`config.mk`:
```
export PLATFORM = asap7
export DESIGN_NAME = instr_decode_stage
export DESIGN_NICKNAME = d
export VERILOG_FILES = /design/src/rtl/instr_decode_stage.sv
export SDC_FILE = /design/constraint.sdc
export NUM_CORES = 1
export LEC_CHECK = 0
export BUFFER_PORTS_ARGS = -buffer_cell BUFx2_ASAP7_75t_R
export CELL_PAD_IN_SITES_DETAIL_PLACEMENT = 1
export CELL_PAD_IN_SITES_GLOBAL_PLACEMENT = 1
export CORE_MARGIN = 1.5
export CORE_UTILIZATION = 44
export CORNER = TC
export DETAILED_ROUTE_END_ITERATION = 16
export MAX_ROUTING_LAYER = M5
export PLACE_DENSITY = 0.9
export SLEW_MARGIN = 20
export SYNTH_ARGS = -nofsm -noshare
export SYNTH_HDL_FRONTEND = slang
export SYNTH_SLANG_ARGS = --single-unit
```
`constraint.sdc`:
```
# times in ps, capacitances in fF
create_clock -name clk -period 530 [get_ports clk]
set_clock_uncertainty 20 [all_clocks]
set_input_delay 26.5 -clock clk [delete_from_list [all_inputs] [get_ports clk]]
set_output_delay 26.5 -clock clk [all_outputs]
set_load 0.5 [all_outputs]
```
`src/rtl/instr_decode_stage.sv`:
```
// RV32I/E instruction-decode pipeline stage: registered field split, immediate build,
// ALU control and illegal detection. Define FRISCV_ID_SKID_EN for a one-entry skid buffer.
module instr_decode_stage #(
  parameter int ARCH          = 32,
  parameter int REGFILE_DEPTH = 32,
  localparam int RW           = $clog2(REGFILE_DEPTH)
) (
  input  logic            clk,
  input  logic            rst,
  input  logic [31:0]     instr_in,
  input  logic [ARCH-1:0] pc_in,
  input  logic            valid_in,
  output logic            ready_out,
  input  logic            flush_in,
  output logic            valid_out,
  input  logic            ready_in,
  output logic [ARCH-1:0] pc_out,
  output logic [6:0]      op_code_out,
  output logic [2:0]      func3_out,
  output logic [6:0]      func7_out,
  output logic [RW-1:0]   rs1_out,
  output logic [RW-1:0]   rs2_out,
  output logic [RW-1:0]   rd_out,
  output logic [ARCH-1:0] imm_out,
  output logic [2:0]      instr_type_out,
  output logic [3:0]      alu_ctrl_out,
  output logic            illegal_out
);

  localparam logic [6:0] OP_R = 7'b0110011, OP_IMM = 7'b0010011, OP_LOAD = 7'b0000011,
                         OP_JALR = 7'b1100111, OP_STORE = 7'b0100011, OP_BRANCH = 7'b1100011,
                         OP_LUI = 7'b0110111, OP_AUIPC = 7'b0010111, OP_JAL = 7'b1101111;
  localparam logic [2:0] T_R = 3'd0, T_I = 3'd1, T_S = 3'd2, T_B = 3'd3, T_U = 3'd4,
                         T_J = 3'd5, T_ILL = 3'd7;
  localparam logic [3:0] ALU_ADD = 4'd0, ALU_SUB = 4'd1, ALU_SLL = 4'd2, ALU_SLT = 4'd3,
                         ALU_SLTU = 4'd4, ALU_XOR = 4'd5, ALU_SRL = 4'd6, ALU_SRA = 4'd7,
                         ALU_OR = 4'd8, ALU_AND = 4'd9, ALU_PASS_B = 4'd10;

  typedef struct packed {
    logic [ARCH-1:0] pc;
    logic [6:0]      op_code;
    logic [2:0]      func3;
    logic [6:0]      func7;
    logic [RW-1:0]   rs1;
    logic [RW-1:0]   rs2;
    logic [RW-1:0]   rd;
    logic [ARCH-1:0] imm;
    logic [2:0]      itype;
    logic [3:0]      alu;
    logic            illegal;
  } entry_t;

  function automatic logic [3:0] alu_from_f3(input logic [2:0] f3, input logic f7b5,
                                             input logic is_r);
    case (f3)
      3'b000:  return (is_r && f7b5) ? ALU_SUB : ALU_ADD;
      3'b001:  return ALU_SLL;
      3'b010:  return ALU_SLT;
      3'b011:  return ALU_SLTU;
      3'b100:  return ALU_XOR;
      3'b101:  return f7b5 ? ALU_SRA : ALU_SRL;
      3'b110:  return ALU_OR;
      default: return ALU_AND;
    endcase
  endfunction

  logic signed [11:0] imm_i_s, imm_s_s;
  logic signed [12:0] imm_b_s;
  logic signed [31:0] imm_u_s;
  logic signed [20:0] imm_j_s;

  assign imm_i_s = instr_in[31:20];
  assign imm_s_s = {instr_in[31:25], instr_in[11:7]};
  assign imm_b_s = {instr_in[31], instr_in[7], instr_in[30:25], instr_in[11:8], 1'b0};
  assign imm_u_s = {instr_in[31:12], 12'b0};
  assign imm_j_s = {instr_in[31], instr_in[19:12], instr_in[20], instr_in[30:21], 1'b0};

  entry_t          dec;
  logic [6:0]      opc, f7;
  logic [2:0]      f3, itype;
  logic [3:0]      alu;
  logic [ARCH-1:0] imm;
  logic            use_rs1, use_rs2, use_rd, use_f3, use_f7, bad;

  always_comb begin
    opc     = instr_in[6:0];
    f3      = instr_in[14:12];
    f7      = instr_in[31:25];
    use_rs1 = 1'b0;
    use_rs2 = 1'b0;
    use_rd  = 1'b0;
    use_f3  = 1'b0;
    use_f7  = 1'b0;
    bad     = 1'b0;
    itype   = T_ILL;
    imm     = '0;
    alu     = ALU_ADD;
    case (opc)
      OP_R: begin
        itype = T_R; use_rs1 = 1'b1; use_rs2 = 1'b1; use_rd = 1'b1; use_f3 = 1'b1; use_f7 = 1'b1;
        alu = alu_from_f3(f3, f7[5], 1'b1);
        if (!(f7 == 7'h00 || (f7 == 7'h20 && (f3 == 3'b000 || f3 == 3'b101)))) bad = 1'b1;
      end
      OP_IMM: begin
        itype = T_I; use_rs1 = 1'b1; use_rd = 1'b1; use_f3 = 1'b1;
        imm = ARCH'(imm_i_s);
        alu = alu_from_f3(f3, f7[5], 1'b0);
        // Only shift-immediates carry a func7; other OP-IMM ops use bit 30 as immediate.
        if (f3 == 3'b001 || f3 == 3'b101) begin
          use_f7 = 1'b1;
          if (!(f7 == 7'h00 || (f3 == 3'b101 && f7 == 7'h20))) bad = 1'b1;
        end
      end
      OP_LOAD, OP_JALR: begin
        itype = T_I; use_rs1 = 1'b1; use_rd = 1'b1; use_f3 = 1'b1;
        imm = ARCH'(imm_i_s);
        if (opc == OP_JALR && f3 != 3'b000) bad = 1'b1;
      end
      OP_STORE: begin
        itype = T_S; use_rs1 = 1'b1; use_rs2 = 1'b1; use_f3 = 1'b1;
        imm = ARCH'(imm_s_s);
      end
      OP_BRANCH: begin
        itype = T_B; use_rs1 = 1'b1; use_rs2 = 1'b1; use_f3 = 1'b1;
        imm = ARCH'(imm_b_s);
        alu = ALU_SUB;
      end
      OP_LUI, OP_AUIPC: begin
        itype = T_U; use_rd = 1'b1;
        imm = ARCH'(imm_u_s);
        alu = (opc == OP_LUI) ? ALU_PASS_B : ALU_ADD;
      end
      OP_JAL: begin
        itype = T_J; use_rd = 1'b1;
        imm = ARCH'(imm_j_s);
      end
      default: bad = 1'b1;
    endcase
    if (instr_in[1:0] != 2'b11) bad = 1'b1;
    if (REGFILE_DEPTH == 16 && ((use_rs1 && instr_in[19]) || (use_rs2 && instr_in[24]) ||
                                (use_rd && instr_in[11]))) bad = 1'b1;

    dec         = '0;
    dec.pc      = pc_in;
    dec.op_code = opc;
    if (bad) begin
      dec.itype   = T_ILL;
      dec.illegal = 1'b1;
    end else begin
      dec.itype = itype;
      dec.imm   = imm;
      dec.alu   = alu;
      dec.func3 = use_f3 ? f3 : 3'b000;
      dec.func7 = use_f7 ? f7 : 7'b0;
      dec.rs1   = use_rs1 ? instr_in[15 +: RW] : '0;
      dec.rs2   = use_rs2 ? instr_in[20 +: RW] : '0;
      dec.rd    = use_rd ? instr_in[7 +: RW] : '0;
    end
  end

  entry_t out_q, out_d;
  logic   valid_q, valid_d, load, accept;

`ifdef FRISCV_ID_SKID_EN
  entry_t skid_q, skid_d;
  logic   skid_valid_q, skid_valid_d;

  assign ready_out = !skid_valid_q;
`else
  assign ready_out = !valid_q | ready_in;
`endif

  assign accept = valid_in & ready_out;
  assign load   = !valid_q | ready_in;

  always_comb begin
    out_d   = out_q;
    valid_d = valid_q;
`ifdef FRISCV_ID_SKID_EN
    skid_d       = skid_q;
    skid_valid_d = skid_valid_q;
`endif
    if (flush_in) begin
      valid_d = 1'b0;
`ifdef FRISCV_ID_SKID_EN
      skid_valid_d = 1'b0;
`endif
    end else if (load) begin
`ifdef FRISCV_ID_SKID_EN
      // A held skid entry is older than anything on the input, so it drains first.
      if (skid_valid_q) begin
        out_d        = skid_q;
        valid_d      = 1'b1;
        skid_valid_d = 1'b0;
      end else begin
        valid_d = accept;
        if (accept) out_d = dec;
      end
`else
      valid_d = accept;
      if (accept) out_d = dec;
`endif
    end
`ifdef FRISCV_ID_SKID_EN
    else if (accept) begin
      skid_d       = dec;
      skid_valid_d = 1'b1;
    end
`endif
  end

  always_ff @(posedge clk or posedge rst) begin
    if (rst) begin
      out_q   <= '0;
      valid_q <= 1'b0;
`ifdef FRISCV_ID_SKID_EN
      skid_q       <= '0;
      skid_valid_q <= 1'b0;
`endif
    end else begin
      out_q   <= out_d;
      valid_q <= valid_d;
`ifdef FRISCV_ID_SKID_EN
      skid_q       <= skid_d;
      skid_valid_q <= skid_valid_d;
`endif
    end
  end

  assign valid_out      = valid_q;
  assign pc_out         = out_q.pc;
  assign op_code_out    = out_q.op_code;
  assign func3_out      = out_q.func3;
  assign func7_out      = out_q.func7;
  assign rs1_out        = out_q.rs1;
  assign rs2_out        = out_q.rs2;
  assign rd_out         = out_q.rd;
  assign imm_out        = out_q.imm;
  assign instr_type_out = out_q.itype;
  assign alu_ctrl_out   = out_q.alu;
  assign illegal_out    = out_q.illegal;

endmodule

```
==> flow_metrics.py, run 1 <==
metrics = {
    "layout": {
        "final-seq-area_um2": 37.5,
        "multi_input_area_um2": 25.3,
        "post-route-util_pct": 63.9,
        "area_growth_pct": 41.5,
        "nFillCells": 1270,
        "drive_above_1_share_pct": 53.6,
        "fin_nets": 959,
        "antennaDiodeCount": 0,
    },
    "worst_setup_path": {
        "crit_end": "rd_out[3]$_DFFE_PP0P_",
        "r2r-end": "rd_out[3]$_DFFE_PP0P_",
        "path_cells": "NOR2x1, OR4x2, AO21x1, NOR3x2, AO32x1, BUFx2",
        "start_kind": "flop",
        "crit_slowest_cell": "NOR3x2",
        "slowest_delay_ps": 77,
        "reg2reg_from": "valid_out$_DFFE_PP0P_",
        "reg2reg_depth": 6,
        "cp.required_ps": 559,
        "r2r_setup_slack_ps": 150,
        "cp_num_cells": 6,
        "crit_fanout": 57,
        "cp_num_buf_inv": 1,
        "startpoint": "valid_out$_DFFE_PP0P_",
        "cp.arrival_ps": 409,
        "crit_family": "simple AND/OR/NAND/NOR gates",
        "critPathCaptureType": "flop",
        "critical_path_class": "flop to flop",
    },
    "timing": {
        "max-slew-margin-rel_pct": 29.1,
        "fin_crit_ps": 380,
        "final.setup.tns_ps": 0,
        "setup_viol": 0,
        "report.final.slew_viol_count": 0,
        "period_share_pct": 71.7,
        "fmax_mhz": 2630,
        "rsz0062_at_grt": "false",
        "tightest_slew_ps": 227,
        "hold_viol": 0,
    },
    "route": {
        "dr_wl_m3_mm": 1.31,
        "drtIter0Drc": 238,
        "drc": 0,
        "dr_total_vias": 6579,
        "m4WireLength_um": 252,
        "routed_via_density": 6.69,
        "wl_m2_um": 758,
        "ant_nets": 0,
        "routedWlPerCell_um": 2.49,
        "first_pass_iters": 4,
        "postRouteWirelength_mm": 2.45,
    },
    "placement": {
        "gp_congestion": 0.644,
        "portBuffers": 168,
        "hpwl_mm": 1.50,
    },
    "floorplanning": {
        "core_area_um2": 157,
        "rows": 46,
        "fp.dieH_um": 15.7,
        "top_level_ports": 175,
        "dieArea_um2": 246,
        "start_util_pct": 45.1,
        "die_x_um": 15.7,
    },
    "clock_tree": {
        "cts.htree.levels": 3,
        "clockBufferDepth": 2,
        "cts-buffers-inserted": 9,
        "clkLatencyLatePin_ps": 64,
        "cts_tree": "done",
        "clk_pin_slew_ps": 25,
        "clock_sinks": 99,
        "ctsRootBufferMaster": "BUFx4",
        "ctsResizeCount": 0,
    },
    "pwr": {
        "pwr_density_cell_mw_per_mm2": 3970,
        "power_w": 0.000398,
        "ir_drop_mv": 1.93,
        "p_leak_nw": 77.7,
    },
    "synthesis": {
        "ys_ff_latch": 99,
        "synth_cell_types": 34,
        "netlist_instances": 484,
        "yosysWarnings": 1,
        "seq_area_frac_synth_pct": 53.0,
        "syn_area_um2": 70.8,
        "postSynthAreaPerCell_um2": 0.146,
    },
    "grt": {
        "grt_max_degree": 63,
        "grt_pass1_vias": 6327,
        "overflow": 0,
        "grt_pass1_wl_mm": 3.70,
        "grt_use_total_pct": 15.7,
    },
    "outcome": {
        "status": "complete, no violations",
    },
    "hold_path": {
        "hp-class": "input port to async pin",
    },
    "job": {
        "max_cap_viol_count": 0,
    },
}
## synth_stat cells (all sizes together)
cell type,instances,share of area [%]
NOR2,2,0.33
TIEHI,1,0.062
BUF,36,4.4
OR3,9,1.1
AOI22,3,0.62
OR2,36,4.4
NOR3,1,0.41
XOR2,1,0.23
OA22,9,1.9
AND2,14,1.8
INV,110,6.8
OA21,43,6.2
OAI22,1,0.21
AO21,30,3.7
OA211,4,0.66
TIELO,1,0.062
AND5,2,0.33
OR4,3,0.47
AOI21,2,0.33
AND4,4,0.66
AO22,26,5.2
AO32,26,4.3
OA31,1,0.31
DFFASRHQN,99,53
AND3,11,1.4
NAND2,9,1.1
## kinds of logic (layout without fill, tap and decap cells)
| kind of cell | after synthesis | in the layout | share of synthesized area, % |
|---|---|---|---|
| buf+inv | 146 | 450 | 11.3 |
| compound gates | 145 | 145 | 23.4 |
| flops | 99 | 99 | 53.0 |
| simple gates | 91 | 91 | 12.0 |
| other cells | 2 | 105 | 0.123 |
| xor+xnor | 1 | 1 | 0.226 |
## how the worst min path moves through the flow
stage                       startpoint                    endpoint  slack [ps]  cells after the start
final                              rst      pc_out[25]$_DFFE_PP0P_         0.3                      4
after global routing       instr_in[0]  op_code_out[0]$_DFFE_PP0P_         0.9                      4
after CTS                 instr_in[15]     imm_out[15]$_DFFE_PP0P_         0.2                      4
after detailed placement  instr_in[19]      rs1_out[4]$_DFFE_PP0P_          35                      2
after global placement    instr_in[19]      rs1_out[4]$_DFFE_PP0P_          35                      2
after floorplan           instr_in[20]      imm_out[0]$_DFFE_PP0P_          15                      2
## power breakdown
part / leakage (nW) / switching, W / total, W / internal [W]
sequential: 16.1 / 0.00000539 / 0.000176 / 0.000171
clock: 1.62 / 0.0000661 / 0.000111 / 0.0000453
combinational: 60.1 / 0.0000541 / 0.000110 / 0.0000557
## placed cells by master (no fill, tap or decap), types with 5 or more instances in the layout
| cell | count |
|---|---|
| TIEHIx1 | 99 |
| NAND2x1 | 9 |
| BUFx3 | 5 |
| AO21x1 | 30 |
| BUFx2 | 324 |
| OA22x2 | 9 |
| DFFASRHQNx1 | 99 |
| BUFx4 | 9 |
| INVx1 | 108 |
| AO22x2 | 20 |
| OR3x1 | 9 |
| TIELOx1 | 6 |
| AND3x1 | 11 |
| OR2x2 | 36 |
| AND2x2 | 13 |
| AO22x1 | 6 |
| AO32x1 | 26 |
| OA21x2 | 43 |
## tightest hold or removal path, delay by kind of cell
family | cells | cell delay [ps]
buffers and inverters | 4 | 100
## repair_timing
item,CTS,global route
hold endpoints to repair,151,2
hold buffers,153,2
setup buffers,0,0
## per-layer routing
| metal | vias up | part of all wire (%) | track usage [%] |
|---|---|---|---|
| M1 | 2291 | - | - |
| M2 | 3606 | 31 | 23.1 |
| M3 | 565 | 54 | 27.5 |
| M4 | 117 | 10 | 3.21 |
| M5 | 0 | 5.1 | 4.20 |
| M6 | 0 | 0 | - |
| M7 | - | 0 | - |
## final cells by class
type | instances | share of cell area, %
inverter | 110 | 4.84
multi-input combinational | 237 | 25.2
tap | 92 | 2.68
sequential | 99 | 37.4
tie | 105 | 4.58
clock buffer | 12 | 1.34
timing repair buffer | 328 | 23.9
## through the flow
| stage | instances | worst slack (ps) | hold WS [ps] | instance area, um^2 |
|---|---|---|---|---|
| 2_1_floorplan | 587 | 221 | 14.5 | 75.3 |
| 3_3_place_gp | 816 | 181 | 34.6 | 87.6 |
| 3_5_place_dp | 816 | 174 | 35.3 | 87.6 |
| 4_1_cts | 981 | 165 | 0.240 | 100 |
| 5_1_grt | 983 | 150 | 0.877 | 100 |
| 6_report | 983 | 150 | 0.329 | 100 |
## flip-flops by register name (all words and copies together), names as in the netlist
register and cells:
imm_out 32, pc_out 32, op_code_out 7, rd_out 5
rs1_out 5, rs2_out 5, alu_ctrl_out 4, func3_out 3
instr_type_out 3, func7_out 1, illegal_out 1, valid_out 1
Power figures use the tool's default switching activity.
==> run 2, diff against run 1 <==
--- a/config.mk
+++ b/config.mk
@@ -9,11 +9,11 @@
 export CELL_PAD_IN_SITES_DETAIL_PLACEMENT = 1
 export CELL_PAD_IN_SITES_GLOBAL_PLACEMENT = 1
 export CORE_MARGIN = 1.5
-export CORE_UTILIZATION = 44
+export CORE_UTILIZATION = 41
 export CORNER = TC
 export DETAILED_ROUTE_END_ITERATION = 16
 export MAX_ROUTING_LAYER = M5
-export PLACE_DENSITY = 0.9
+export PLACE_DENSITY = 0.85
 export SLEW_MARGIN = 20
 export SYNTH_ARGS = -nofsm -noshare
 export SYNTH_HDL_FRONTEND = slang
==> constraint.sdc (replaced) <==
# times in ps, capacitances in fF
create_clock -name clk -period 360 [get_ports clk]
set_clock_uncertainty 20 [all_clocks]
set_input_delay 18 -clock clk [delete_from_list [all_inputs] [get_ports clk]]
set_output_delay 18 -clock clk [all_outputs]
set_load 0.5 [all_outputs]
==> run 2 against run 1 <==
Net effect: die area grew 5.9%; setup slack worse by 130 ps; wire length shrank 1.2%; final area up 4.6%; critical path depth is 1 higher; utilization decreased by 2.2 points; critical endpoint unchanged; combinational power is 55% higher; sequential share of layout area decreased by 1.6 points; first-iteration DRC count shrank 48%; cell count increased by 5.8%; power increased by 59%; sequential power grew 48%.
==> flow_metrics.py, run 2 (synthesized netlist as in run 1, its figures left out) <==
metrics = {
    "timing": {
        "setup_viol": 0,
        "fin_crit_ps": 342,
        "max-slew-margin-rel_pct": 54.6,
        "report.final.slew_viol_count": 0,
        "period_share_pct": 94.9,
        "tightest_slew_ps": 145,
        "hold_viol": 0,
        "final.setup.tns_ps": 0,
        "fmax_mhz": 2930,
        "rsz0062_at_grt": "false",
    },
    "floorplanning": {
        "core_area_um2": 170,
        "rows": 48,
        "dieArea_um2": 261,
        "die_x_um": 16.1,
        "top_level_ports": 175,
        "fp.dieH_um": 16.1,
        "start_util_pct": 41.7,
    },
    "worst_setup_path": {
        "cp.required_ps": 392,
        "crit_fanout": 48,
        "start_kind": "flop",
        "critPathCaptureType": "flop",
        "cp.arrival_ps": 373,
        "critical_path_class": "flop to flop",
    },
    "grt": {
        "grt_max_degree": 71,
        "grt_pass1_wl_mm": 3.51,
        "grt_use_total_pct": 13.9,
        "grt_pass1_vias": 6302,
        "overflow": 0,
    },
    "route": {
        "dr_total_vias": 6563,
        "postRouteWirelength_mm": 2.42,
        "routedWlPerCell_um": 2.33,
        "drtIter0Drc": 123,
        "ant_nets": 0,
        "routed_via_density": 6.31,
        "first_pass_iters": 4,
        "drc": 0,
    },
    "placement": {
        "portBuffers": 168,
        "gp_congestion": 0.617,
        "hpwl_mm": 1.49,
    },
    "hold_path": {
        "hp-class": "input port to flop",
    },
    "clock_tree": {
        "clkLatencyLatePin_ps": 65,
        "clk_pin_slew_ps": 31,
        "cts-buffers-inserted": 9,
        "clock_sinks": 99,
        "cts.htree.levels": 3,
        "clockBufferDepth": 2,
        "ctsRootBufferMaster": "BUFx4",
        "cts_tree": "done",
        "ctsResizeCount": 0,
    },
    "layout": {
        "area_growth_pct": 48.0,
        "drive_above_1_share_pct": 56.3,
        "nFillCells": 1399,
        "multi_input_area_um2": 25.3,
        "final-seq-area_um2": 37.5,
        "fin_nets": 1008,
        "antennaDiodeCount": 0,
        "layout_commonest_cell": "BUFx2",
        "layout_common_cells": "BUFx2, INVx1, DFFASRHQNx1, TIEHIx1, OA21x2",
    },
    "pwr": {
        "p_comb_share_pct": 27.0,
        "p_leak_nw": 84.7,
        "power_w": 0.000632,
        "p_int_w": 0.000435,
        "ir_drop_mv": 2.60,
        "p_sw_share_pct": 31.2,
        "clock_power_share_pct": 32.0,
        "switching_power_w": 0.000197,
        "pwr_density_cell_mw_per_mm2": 6030,
        "p_seq_share_pct": 41.0,
    },
    "job": {
        "max_cap_viol_count": 0,
    },
    "outcome": {
        "status": "complete, no violations",
    },
}
-- run 2: area by class of cell --
cell class / count / share of cell area, %
Tap cell: 96 / 2.67
Timing Repair Buffer: 377 / 26.6
Clock inverter: 2 / 0.153
Inverter: 110 / 4.63
Sequential cell: 99 / 35.8
Multi-Input combinational cell: 237 / 24.1
Clock buffer: 14 / 1.70
Tie cell: 105 / 4.38
-- run 2: worst max-delay path, stage by stage, from the launching register on --
cell and delay (ps):
DFFASRHQNx1 66, NOR2x1 24, OR4x2 48, AO21x1 34, NOR3x2 28, BUFx10 37
AO32x1 34, BUFx2 20
-- run 2: routing by layer --
layer	track usage, %	up-vias	routed length (um)
M1	-	2393	-
M2	22.0	3593	822
M3	23.4	490	1270
M4	3.42	87	244
M5	3.01	0	85
M6	-	0	0
M7	-	-	0
-- run 2: through the flow --
step	utilization [%]	std cells	hold slack, ps	area (um^2)	setup slack (ps)
2_1_floorplan	-	587	6.01	75.3	59.5
3_3_place_gp	51.8	821	21.2	88.1	52.4
3_5_place_dp	51.8	821	21.6	88.1	47.1
4_1_cts	60.2	1006	-34.6	102	30.2
5_1_grt	61.6	1040	-0.584	105	13.8
6_report	61.6	1040	2.56	105	18.5
-- run 2: final timing paths --
kind	end	slack, ps	from	cells after the start
worst max-delay path	rd_out[3]$_DFFE_PP0P_	18	valid_out$_DFFE_PP0P_	7
worst min-delay path	imm_out[1]$_DFFE_PP0P_	3	instr_in[21]	5
worst max register to register	rd_out[3]$_DFFE_PP0P_	18	valid_out$_DFFE_PP0P_	7
worst min register to register	illegal_out$_DFFE_PP0P_	38	illegal_out$_DFFE_PP0P_	1
max in group asynchronous	imm_out[15]$_DFFE_PP0P_	253	rst	6
min in group asynchronous	op_code_out[2]$_DFFE_PP0P_	15	rst	6
-- run 2: what timing repair did --
item	4_1_cts	5_1_grt
hold endpoints to repair	124	28
hold buffers	169	34
setup endpoints to repair	0	0
setup buffers	0	0
-- run 2: power groups by stage --
stage | clock, W | sequential, W | combinational (W)
2_1_floorplan | 0 | 0.000266 | 0.0000822
3_3_place_gp | 0 | 0.000266 | 0.000128
3_5_place_dp | 0 | 0.000266 | 0.000130
4_1_cts | 0.000203 | 0.000259 | 0.000159
5_1_grt | 0.000212 | 0.000261 | 0.000179
6_report | 0.000202 | 0.000260 | 0.000171
==> run 3, diff against run 2 <==
--- a/config.mk
+++ b/config.mk
@@ -9,11 +9,12 @@
 export CELL_PAD_IN_SITES_DETAIL_PLACEMENT = 1
 export CELL_PAD_IN_SITES_GLOBAL_PLACEMENT = 1
 export CORE_MARGIN = 1.5
-export CORE_UTILIZATION = 41
+export CORE_UTILIZATION = 42
 export CORNER = TC
+export CTS_BUF_LIST = BUFx8_ASAP7_75t_R
 export DETAILED_ROUTE_END_ITERATION = 16
 export MAX_ROUTING_LAYER = M5
-export PLACE_DENSITY = 0.85
+export PLACE_DENSITY = 0.87
 export SLEW_MARGIN = 20
 export SYNTH_ARGS = -nofsm -noshare
 export SYNTH_HDL_FRONTEND = slang
==> run 3 against run 2 <==
Net effect: power is 1.2% higher; utilization is 0.48 points lower; non-clock buffer count is 62 lower; critical endpoint is now rs1_out[2]$_DFFE_PP0P_; global-route usage hardly changed; clock-buffer cell count is 2 lower; critical path depth stayed put; sequential cell count stayed put; register-to-register slack better by 8 ps; combinational power is 7% lower; first-iteration DRC count is 4.9% lower; hold slack worse by 1.5 ps; cell count is 6.2% lower.
==> flow_metrics.py, run 3 (synthesized netlist as in run 1, its figures left out) <==
metrics = {
    "outcome": {
        "status": "complete, no violations",
    },
    "worst_setup_path": {
        "crit_fanout": 22,
        "cp.arrival_ps": 352,
        "start_kind": "flop",
        "critPathCaptureType": "flop",
        "critical_path_class": "flop to flop",
        "cp.required_ps": 378,
    },
    "clock_tree": {
        "clkLatencyLatePin_ps": 54,
        "clock_sinks": 99,
        "clockBufferDepth": 2,
        "cts.htree.levels": 3,
        "ctsRootBufferMaster": "BUFx8",
        "clk_pin_slew_ps": 18,
        "post-cts-setup-buffers": 0,
        "cts_tree": "done",
        "cts-buffers-inserted": 9,
    },
    "timing": {
        "fin_crit_ps": 334,
        "worst_slack_ps": 26.1,
        "tightest_slew_ps": 162,
        "max-slew-margin-rel_pct": 49.4,
        "final.setup.tns_ps": 0,
        "setup_viol": 0,
        "fmax_mhz": 3000,
        "period_share_pct": 92.7,
        "hold_viol": 0,
        "rsz0062_at_grt": "false",
        "report.final.slew_viol_count": 0,
    },
    "layout": {
        "final-seq-area_um2": 37.5,
        "fin_nets": 946,
        "layout_common_cells": "BUFx2, INVx1, DFFASRHQNx1, TIEHIx1, OA21x2",
        "multi_input_area_um2": 25.3,
        "post-route-util_pct": 61.2,
        "antennaDiodeCount": 0,
        "drive_above_1_share_pct": 52.8,
        "area_growth_pct": 42.0,
        "layout_commonest_cell": "BUFx2",
        "nFillCells": 1258,
    },
    "grt": {
        "overflow": 0,
        "grt_pass1_vias": 6213,
        "grt_use_total_pct": 13.9,
        "grt_max_degree": 55,
        "grt_pass1_wl_mm": 3.50,
    },
    "pwr": {
        "p_int_w": 0.000450,
        "pwr_density_cell_mw_per_mm2": 6360,
        "switching_power_w": 0.000190,
        "p_sw_share_pct": 29.7,
        "power_w": 0.000640,
        "p_leak_nw": 78.4,
        "ir_drop_mv": 2.65,
        "p_seq_share_pct": 40.7,
        "clock_power_share_pct": 34.4,
        "p_comb_share_pct": 24.9,
    },
    "floorplanning": {
        "dieArea_um2": 256,
        "fp.dieH_um": 16.0,
        "core_area_um2": 164,
        "top_level_ports": 175,
        "die_x_um": 16.0,
        "rows": 47,
        "start_util_pct": 43.1,
    },
    "hold_path": {
        "hp-class": "input port to async pin",
    },
    "route": {
        "first_pass_iters": 3,
        "routedWlPerCell_um": 2.33,
        "drc": 0,
        "dr_total_vias": 6362,
        "drtIter0Drc": 117,
        "ant_nets": 0,
        "postRouteWirelength_mm": 2.28,
        "routed_via_density": 6.52,
    },
    "placement": {
        "hpwl_mm": 1.48,
        "portBuffers": 168,
        "place_ws_ps": 44.0,
        "gp_congestion": 0.609,
    },
    "job": {
        "max_cap_viol_count": 0,
    },
}
==> run 3: cell count changes in the layout (fill, tap and decap cells not counted), sizes merged <==
| cell | before | now |
|---|---|---|
| INV | 112 | 114 |
| BUF | 391 | 327 |
==> run 3: routing by layer <==
| metal | wire, um | GRT usage [%] | up-vias |
|---|---|---|---|
| M1 | - | - | 2269 |
| M2 | 766 | 22.0 | 3476 |
| M3 | 1160 | 23.1 | 517 |
| M4 | 241 | 3.28 | 100 |
| M5 | 105 | 3.57 | 0 |
| M6 | 0 | - | 0 |
| M7 | 0 | - | - |
==> run 3: final timing paths <==
check | from | end | slack [ps] | cells after the start
worst max-delay path | valid_out$_DFFE_PP0P_ | rs1_out[2]$_DFFE_PP0P_ | 26 | 7
worst min-delay path | rst | op_code_out[1]$_DFFE_PP0P_ | 1 | 4
worst max register to register | valid_out$_DFFE_PP0P_ | rs1_out[2]$_DFFE_PP0P_ | 26 | 7
worst min register to register | imm_out[0]$_DFFE_PP0P_ | imm_out[0]$_DFFE_PP0P_ | 38 | 1
max in group asynchronous | rst | func3_out[0]$_DFFE_PP0P_ | 221 | 5
min in group clk | instr_in[11] | imm_out[4]$_DFFE_PP0P_ | 2 | 4
==> run 3: per-stage QoR <==
stage	hold WS [ps]	instance area, um^2	cells
after floorplan	6.01	75.3	587
after global placement	26.3	88.2	821
after detailed placement	26.9	88.2	821
after CTS	0.307	101	976
after global routing	0.341	101	976
final	1.04	101	976
==> run 3: critical path, stage by stage (launching register included) <==
cell,delay (ps)
DFFASRHQNx1,62
NOR2x1,23
OR4x2,47
AO21x1,34
NOR3x2,37
BUFx6f,38
AO32x1,29
BUFx2,20
==> run 3: final cells by class <==
type	count	area share [%]
Clock buffer	12	2.09
Clock inverter	4	0.203
Inverter	110	4.83
Multi-Input combinational cell	237	25.1
Sequential cell	99	37.3
Tap cell	94	2.73
Tie cell	105	4.57
Timing Repair Buffer	315	23.2
==> run 3: timing repair <==
item | CTS | global route
hold buffers | 139 | 0
hold endpoints to repair | 128 | 0
resized for setup | 0 | 0
==> run 3: power groups by stage <==
stage / clock (W) / sequential [W] / combinational [W]
final: 0.000220 / 0.000261 / 0.000159
after global routing: 0.000232 / 0.000262 / 0.000168
after CTS: 0.000223 / 0.000261 / 0.000156
after detailed placement: 0 / 0.000266 / 0.000130
after global placement: 0 / 0.000266 / 0.000128
after floorplan: 0 / 0.000266 / 0.0000822
